File: src/rtl/xy_noc_pkg.sv
// Shared constants for the XY mesh switch: port encoding, header layout,
// arbiter FSM state encoding.
package xy_noc_pkg;

   localparam int SEL_W = 3;

   localparam logic [SEL_W-1:0] PORT_N_IDX = 3'd0;
   localparam logic [SEL_W-1:0] PORT_E_IDX = 3'd1;
   localparam logic [SEL_W-1:0] PORT_S_IDX = 3'd2;
   localparam logic [SEL_W-1:0] PORT_W_IDX = 3'd3;
   localparam logic [SEL_W-1:0] PORT_L_IDX = 3'd4;

   localparam int HDR_Y_LSB = 0;

   // dst_x sits directly above dst_y in the head word
   function automatic int hdr_x_lsb(input int coord_w);
      return coord_w;
   endfunction

   typedef enum logic {
      ST_IDLE = 1'b0,
      ST_LOCK = 1'b1
   } arb_state_e;

endpackage

File: src/rtl/xy_route_arbiter_if.sv
// Handshake bundle between the switch control unit (master) and the
// route/arbiter block (slave).
interface xy_route_arbiter_if #(
   parameter int PORT_N = 5,
   parameter int DATA_W = 8,
   parameter int SEL_W  = $clog2(PORT_N)
);
   logic [PORT_N-1:0]        vld_input_i;
   logic [PORT_N*DATA_W-1:0] data_i;
   logic [PORT_N-1:0]        wr_en_i;
   logic [SEL_W-1:0]         mux_in_sel_o;
   logic [SEL_W-1:0]         mux_out_sel_o;
   logic                     grant_vld_o;
   logic                     locked_o;

   modport master (
      output vld_input_i, data_i, wr_en_i,
      input  mux_in_sel_o, mux_out_sel_o, grant_vld_o, locked_o
   );

   modport slave (
      input  vld_input_i, data_i, wr_en_i,
      output mux_in_sel_o, mux_out_sel_o, grant_vld_o, locked_o
   );
endinterface

File: src/rtl/xy_route_calc.sv
// Combinational XY (X first) output-port computation for one head word.
import xy_noc_pkg::*;

module xy_route_calc #(
   parameter int COORD_W  = 2,
   parameter int ROUTER_X = 0,
   parameter int ROUTER_Y = 0
) (
   input  logic [COORD_W-1:0] i_dst_x,
   input  logic [COORD_W-1:0] i_dst_y,
   output logic [SEL_W-1:0]   o_port
);
   localparam logic [COORD_W-1:0] RX = COORD_W'(ROUTER_X);
   localparam logic [COORD_W-1:0] RY = COORD_W'(ROUTER_Y);

   // "!=" after ">" stands in for "<" so a zero coordinate stays lint-clean
   always_comb begin
      o_port = PORT_L_IDX;
      if (i_dst_x > RX)
         o_port = PORT_E_IDX;
      else if (i_dst_x != RX)
         o_port = PORT_W_IDX;
      else if (i_dst_y > RY)
         o_port = PORT_N_IDX;
      else if (i_dst_y != RY)
         o_port = PORT_S_IDX;
   end
endmodule

File: src/rtl/xy_route_arbiter.sv
// Round-robin input arbiter with XY routing for the mesh switch.
// Optional LOCK timeout enabled by defining XY_ARB_TIMEOUT_EN.
import xy_noc_pkg::*;

module xy_route_arbiter #(
   parameter int PORT_N   = 5,
   parameter int DATA_W   = 8,
   parameter int COORD_W  = 2,
   parameter int ROUTER_X = 0,
   parameter int ROUTER_Y = 0,
   parameter int TIMEOUT  = 15
) (
   input  logic                clk_i,
   input  logic                rst_i,
   xy_route_arbiter_if.slave   bus
);
   localparam int X_LSB = hdr_x_lsb(COORD_W);

   arb_state_e       r_state, w_state_n;
   logic [SEL_W-1:0] r_ptr, w_ptr_n;
   logic [SEL_W-1:0] r_sel_in, w_sel_in_n;
   logic [SEL_W-1:0] r_sel_out, w_sel_out_n;
   logic [SEL_W-1:0] w_route [PORT_N];
   logic [SEL_W-1:0] w_win, w_cand, w_win_route;
   logic [SEL_W-1:0] w_mux_in, w_mux_out;
   logic             w_any, w_grant;
   logic             w_unused;

   assign w_unused = ^bus.data_i;

   for (genvar p = 0; p < PORT_N; p++) begin : g_port
      xy_route_calc #(
         .COORD_W (COORD_W),
         .ROUTER_X(ROUTER_X),
         .ROUTER_Y(ROUTER_Y)
      ) u_calc (
         .i_dst_x(bus.data_i[p*DATA_W+X_LSB +: COORD_W]),
         .i_dst_y(bus.data_i[p*DATA_W+HDR_Y_LSB +: COORD_W]),
         .o_port (w_route[p])
      );
   end

   // Scan from the far end so the nearest port after r_ptr wins last
   always_comb begin
      w_win  = '0;
      w_cand = '0;
      for (int k = PORT_N; k >= 1; k--) begin
         w_cand = SEL_W'((int'(r_ptr) + k) % PORT_N);
         if (bus.vld_input_i[w_cand])
            w_win = w_cand;
      end
   end

   assign w_any       = |bus.vld_input_i;
   assign w_win_route = w_route[w_win];

`ifdef XY_ARB_TIMEOUT_EN
   localparam int CNT_W = $clog2(TIMEOUT + 1);
   logic [CNT_W-1:0] r_cnt;
   logic             w_tmo;

   always_ff @(posedge clk_i or posedge rst_i) begin
      if (rst_i)
         r_cnt <= '0;
      else if (r_state == ST_LOCK)
         r_cnt <= r_cnt + 1'b1;
      else
         r_cnt <= '0;
   end

   // Leave after exactly TIMEOUT cycles spent in LOCK
   assign w_tmo = (r_cnt == CNT_W'(TIMEOUT - 1));
`else
   logic w_tmo;
   assign w_tmo = 1'b0;
`endif

   always_comb begin
      w_state_n   = r_state;
      w_ptr_n     = r_ptr;
      w_sel_in_n  = r_sel_in;
      w_sel_out_n = r_sel_out;
      w_mux_in    = r_sel_in;
      w_mux_out   = r_sel_out;
      w_grant     = 1'b0;
      unique case (r_state)
         ST_IDLE: begin
            if (w_any) begin
               w_mux_in  = w_win;
               w_mux_out = w_win_route;
               w_grant   = 1'b1;
               if (bus.wr_en_i[w_win_route]) begin
                  w_ptr_n = w_win;
               end else begin
                  w_sel_in_n  = w_win;
                  w_sel_out_n = w_win_route;
                  w_state_n   = ST_LOCK;
               end
            end
         end
         ST_LOCK: begin
            w_grant = 1'b1;
            if (bus.wr_en_i[r_sel_out] || w_tmo) begin
               w_ptr_n   = r_sel_in;
               w_state_n = ST_IDLE;
            end
         end
         default: w_state_n = ST_IDLE;
      endcase
   end

   always_ff @(posedge clk_i or posedge rst_i) begin
      if (rst_i) begin
         r_state   <= ST_IDLE;
         r_ptr     <= '0;
         r_sel_in  <= '0;
         r_sel_out <= '0;
      end else begin
         r_state   <= w_state_n;
         r_ptr     <= w_ptr_n;
         r_sel_in  <= w_sel_in_n;
         r_sel_out <= w_sel_out_n;
      end
   end

   assign bus.mux_in_sel_o  = w_mux_in;
   assign bus.mux_out_sel_o = w_mux_out;
   assign bus.grant_vld_o   = w_grant;
   assign bus.locked_o      = (r_state == ST_LOCK);

   // The control unit must hold the granted valid until it writes
   a_hold_vld: assert property (
      @(posedge clk_i) disable iff (rst_i)
      (r_state == ST_LOCK) |-> bus.vld_input_i[r_sel_in]
   ) else $error("granted input dropped its valid while locked");

endmodule

File: src/flat_wrapper.sv
// flat-port wrapper written by rule: the top's interface ports become plain ports
module xy_route_arbiter_flat 
#(
   parameter int PORT_N   = 5,
   parameter int DATA_W   = 8,
   parameter int COORD_W  = 2,
   parameter int ROUTER_X = 0,
   parameter int ROUTER_Y = 0,
   parameter int TIMEOUT  = 15
)
  (clk_i, rst_i, bus_vld_input_i, bus_data_i, bus_wr_en_i, bus_mux_in_sel_o, bus_mux_out_sel_o, bus_grant_vld_o, bus_locked_o);
  xy_route_arbiter_if #(.PORT_N(PORT_N), .DATA_W(DATA_W)) bus_i ();
  input  logic clk_i;
  input  logic rst_i;
  input wire logic [$bits(bus_i.vld_input_i)-1:0] bus_vld_input_i;
  input wire logic [$bits(bus_i.data_i)-1:0] bus_data_i;
  input wire logic [$bits(bus_i.wr_en_i)-1:0] bus_wr_en_i;
  output wire logic [$bits(bus_i.mux_in_sel_o)-1:0] bus_mux_in_sel_o;
  output wire logic [$bits(bus_i.mux_out_sel_o)-1:0] bus_mux_out_sel_o;
  output wire logic [$bits(bus_i.grant_vld_o)-1:0] bus_grant_vld_o;
  output wire logic [$bits(bus_i.locked_o)-1:0] bus_locked_o;
  assign bus_i.vld_input_i = bus_vld_input_i;
  assign bus_i.data_i = bus_data_i;
  assign bus_i.wr_en_i = bus_wr_en_i;
  assign bus_mux_in_sel_o = bus_i.mux_in_sel_o;
  assign bus_mux_out_sel_o = bus_i.mux_out_sel_o;
  assign bus_grant_vld_o = bus_i.grant_vld_o;
  assign bus_locked_o = bus_i.locked_o;
  xy_route_arbiter #(.PORT_N(PORT_N), .DATA_W(DATA_W), .COORD_W(COORD_W), .ROUTER_X(ROUTER_X), .ROUTER_Y(ROUTER_Y), .TIMEOUT(TIMEOUT)) u_core (.clk_i(clk_i), .rst_i(rst_i), .bus(bus_i));
endmodule
File: config.mk
export PLATFORM = ihp-sg13g2
export DESIGN_NAME = xy_route_arbiter_flat
export DESIGN_NICKNAME = d
export VERILOG_FILES = /design/src/rtl/xy_noc_pkg.sv /design/src/rtl/xy_route_arbiter_if.sv /design/src/rtl/xy_route_calc.sv /design/src/rtl/xy_route_arbiter.sv /design/src/flat_wrapper.sv
export SDC_FILE = /design/constraint.sdc
export NUM_CORES = 1
export LEC_CHECK = 0
export ABC_AREA = 1
export BUFFER_PORTS_ARGS = -buffer_cell sg13g2_buf_1
export CAP_MARGIN = 10
export CORE_UTILIZATION = 50
export DETAILED_ROUTE_END_ITERATION = 7
export MAX_ROUTING_LAYER = Metal4
export PLACE_DENSITY_LB_ADDON = 0.1
export SLEW_MARGIN = 20
export SYNTH_ARGS = -nofsm -noshare
export SYNTH_HDL_FRONTEND = slang
export SYNTH_SLANG_ARGS = --single-unit
File: constraint.sdc
create_clock -name clk_i -period 3.6 [get_ports clk_i]
set_clock_uncertainty 0.15 [all_clocks]
set_input_delay 0.18 -clock clk_i [delete_from_list [all_inputs] [get_ports clk_i]]
set_output_delay 0.18 -clock clk_i [all_outputs]
set_load 0.01 [all_outputs]
==> results.md <==
* Overall fraction of global-route tracks in use at 8.56%
* Share of the clock period used by the worst path after layout at 73.5%
* H-tree depth at 1
* Clock insertion delay at the later pin of the skew report at roughly 0.16 ns
* Die Y-Extent at 101 um
* Synthesized Nets at 264
* Final period demand of the worst path at 2.65 ns
* DRC marker count from the first detailed-route iteration at 59
* Tapcell count at 0
* Buffers added on ports at 36
* Post-CTS sizing at 0
* Xor and xnor area share after synthesis at 1.32%
* Root buffer cell: sg13g2_buf_2
* Data arrival time of the worst path at 2.53 ns
* Routed Antenna Nets at 0
* Transition time at the pin with the least slew margin at 0.219 ns
* Largest incremental delay on the critical path at 0.31 ns
* Number of endpoints with negative hold slack in the final report at 0
* Simple-Gate Fraction of Synth Area at 51.1%
* Top flip-flop cell by instance count after synthesis: sg13g2_dfrbpq_1
* Worst hold-check path type: in2async
* Initial antenna violation count at 0
* Top-Level Pins at 60
* Number of violations of the max-capacitance limit at 0
* Clock buffers created by TritonCTS at 3
* Vias after detailed routing at 1356
* Largest net degree at the start of global routing at 9
* Post-route DRC at 0
* Largest area contributor in the netlist: sg13g2_dfrbpq_1
* Global route total overflow at 0
* Setup repair after global routing missed its margin: no
* Hold slack at 0.121 ns
* Number of diodes added for antenna fixing at 0
* Post-synthesis register bit count at 9
* Cell family contributing the most delay on the critical path: simple AND/OR/NAND/NOR gates
* Max_slew headroom at 91.3%
* Multiplexer share of the synthesized area at 0.825%
* Wire length of the first global-routing pass at 7320 um
* Largest fanout of any net on the critical path at 8
* Synth top cells by count: sg13g2_nand2_1, sg13g2_nand3_1, sg13g2_inv_1, sg13g2_nor2_1, sg13g2_o21ai_1
* Compound-gate portion of the synthesized area at 14.5%
* # fillers at 258
* CTS hold repair buffers at 0
* Top cells by area in the synthesized netlist: sg13g2_dfrbpq_1, sg13g2_nand2_1, sg13g2_nand3_1
* Yosys warning total at 1
* Slowest cell on the critical path: sg13g2_dfrbpq_1
* WP depth at 27
* Starting density of the core at 52.0%
* Max-fanout violation count at 0
* Width of the die at 101 um
* Setup Fix Bufs, Post-CTS at 0
* Max clock buf depth at 2
* Standard-cell row count at 17
* Main combinational cell family by area after synthesis: simple AND/OR/NAND/NOR gates
* Wire per inst at 17.3 um
* Worst r2r path cells at 27
* Sinks on the clock net at 9
* Total length of routed wires at 4350 um
* Relative area change from synthesis to final layout at 11.1%
* Setup TNS Final at 0 ns
* Most used standard cell by instance count after synthesis: sg13g2_nand2_1
* Critical Path Most Common Cell: sg13g2_nand2_1
* Outcome: complete, no violations
* Required time at the endpoint of the critical path at 3.48 ns
* Cell count after synthesis at 212
* Worst path buffer plus inverter count at 4
* Via count of the first global-routing pass at 1355
* Final setup viols at 0
* Total Nets Final at 305
* Routed via count divided by cell count at around 5.4
* Highest attainable clock frequency at 378 MHz
* Summed instance area of the synthesized netlist at 2200 um^2
* Startpoint Class: register
* Clock tree from TritonCTS: done
* Crit path capture type: register
* Number of different library cells in the post-synthesis netlist at 27
* Sequential fraction of the synthesis area at 20.1%
* Die Area at 10300 um^2
* First-pass detailed-route iteration total at 4
* GP Congestion at ~0.68
* Number of slew-limit violations in the final report at 0
* Share of post-route cells with drive strength above 1 at 11.9%
* Area of the core at 4230 um^2
* Avg Cell Area, Syn at 10.4 um^2
* Critical path class: reg2reg
* Post-synth top area share at approximately a fifth
* CTS clock-pin slew for the worst setup and hold paths at 0.05 ns
* Estimated wirelength of the detail-placed design at 3740 um
layout make-up:
cell class	instances	area (um^2)	share of cell area (%)
clock buffers	3	27.2	1.11
clock inverters	1	5.44	0.223
inverters	31	183	7.50
multi-input cells	167	1490	61.0
flip-flops and latches	9	441	18.0
tie cells	1	7.26	0.297
repair buffers	40	290	11.9
cells in the final DEF (no fill, tap or decap), types with 2 or more instances in the layout:
master / instances
sg13g2_nand2_1: 51
sg13g2_buf_1: 40
sg13g2_nand3_1: 27
sg13g2_inv_1: 26
sg13g2_nor2_1: 22
sg13g2_o21ai_1: 17
sg13g2_nand2_2: 12
sg13g2_dfrbpq_1: 9
sg13g2_a21oi_1: 7
sg13g2_inv_2: 5
sg13g2_nor2_2: 5
sg13g2_a21o_1: 4
sg13g2_nor4_1: 4
sg13g2_nand3b_1: 3
sg13g2_nor3_1: 3
sg13g2_buf_2: 3
sg13g2_xor2_1: 2
sg13g2_a22oi_1: 2
sg13g2_a21oi_2: 2
metrics by stage:
stage	utilization [%]	area [um^2]	setup slack (ns)	instances
floorplan	-	2200	1.44	212
global placement	57.1	2410	0.956	248
detailed placement	57.1	2410	0.983	248
CTS	57.8	2440	0.944	252
global route	57.8	2440	0.593	252
finish	57.8	2440	0.954	252
layer usage:
metal / wire length [um] / GRT usage (%)
Metal3: 1850 / 9.29
Metal4: 80 / 0
Metal5: 0 / -
Metal2: 2420 / 16.1
path summary, 6_finish.rpt:
| path | startpoint | to | slack, ns |
|---|---|---|---|
| hold / removal | rst_i | u_core.r_ptr[0] | 0.12 |
| setup reg to reg | u_core.r_ptr[1] | u_core.r_sel_out[2] | 0.95 |
| min in group clk_i | u_core.r_sel_in[0] | u_core.r_sel_in[0] | 0.16 |
| hold reg to reg | u_core.r_sel_in[0] | u_core.r_sel_in[0] | 0.16 |
| setup / recovery | u_core.r_ptr[1] | u_core.r_sel_out[2] | 0.95 |
| max in group asynchronous | rst_i | u_core.r_sel_in[2] | 2.94 |
worst register-to-register path: stages (launching register included):
cell and delay, ns:
sg13g2_dfrbpq_1 0.31, sg13g2_inv_2 0.09, sg13g2_nor2_2 0.12, sg13g2_nor2_1 0.09, sg13g2_o21ai_1 0.12, sg13g2_nand2_1 0.07
sg13g2_nand3b_1 0.07, sg13g2_nand2_1 0.05, sg13g2_nand2_1 0.05, sg13g2_nand2_1 0.10, sg13g2_inv_1 0.05, sg13g2_nand2_1 0.05
sg13g2_nand2_1 0.04, sg13g2_nand2_1 0.05, sg13g2_nand2_1 0.05, sg13g2_nand2_2 0.08, sg13g2_nand2_2 0.09, sg13g2_nand2_1 0.07
sg13g2_nand3_1 0.05, sg13g2_nand2_2 0.07, sg13g2_a21oi_2 0.11, sg13g2_inv_1 0.05, sg13g2_nand2b_1 0.04, sg13g2_nand3_1 0.14
sg13g2_nand2_2 0.09, sg13g2_buf_1 0.18, sg13g2_nand2_2 0.07, sg13g2_o21ai_1 0.04
flip-flops by register name, indices dropped and copies added, names as in the netlist:
signal / flops
u_core.bus.locked_o: 1
u_core.r_sel_out: 2
u_core.r_ptr: 3
u_core.r_sel_in: 3
cell families after synthesis:
kind of cell | after synthesis
AOI/OAI and AO/OA | 32
xor gates and xnor gates | 2
buffers and inverters | 35
DFF | 9
muxes | 1
other | 1
and+or+nand+nor | 132
Power is not shown: default switching activity piles up to over one toggle a cycle in this logic, so the estimate is an artifact.
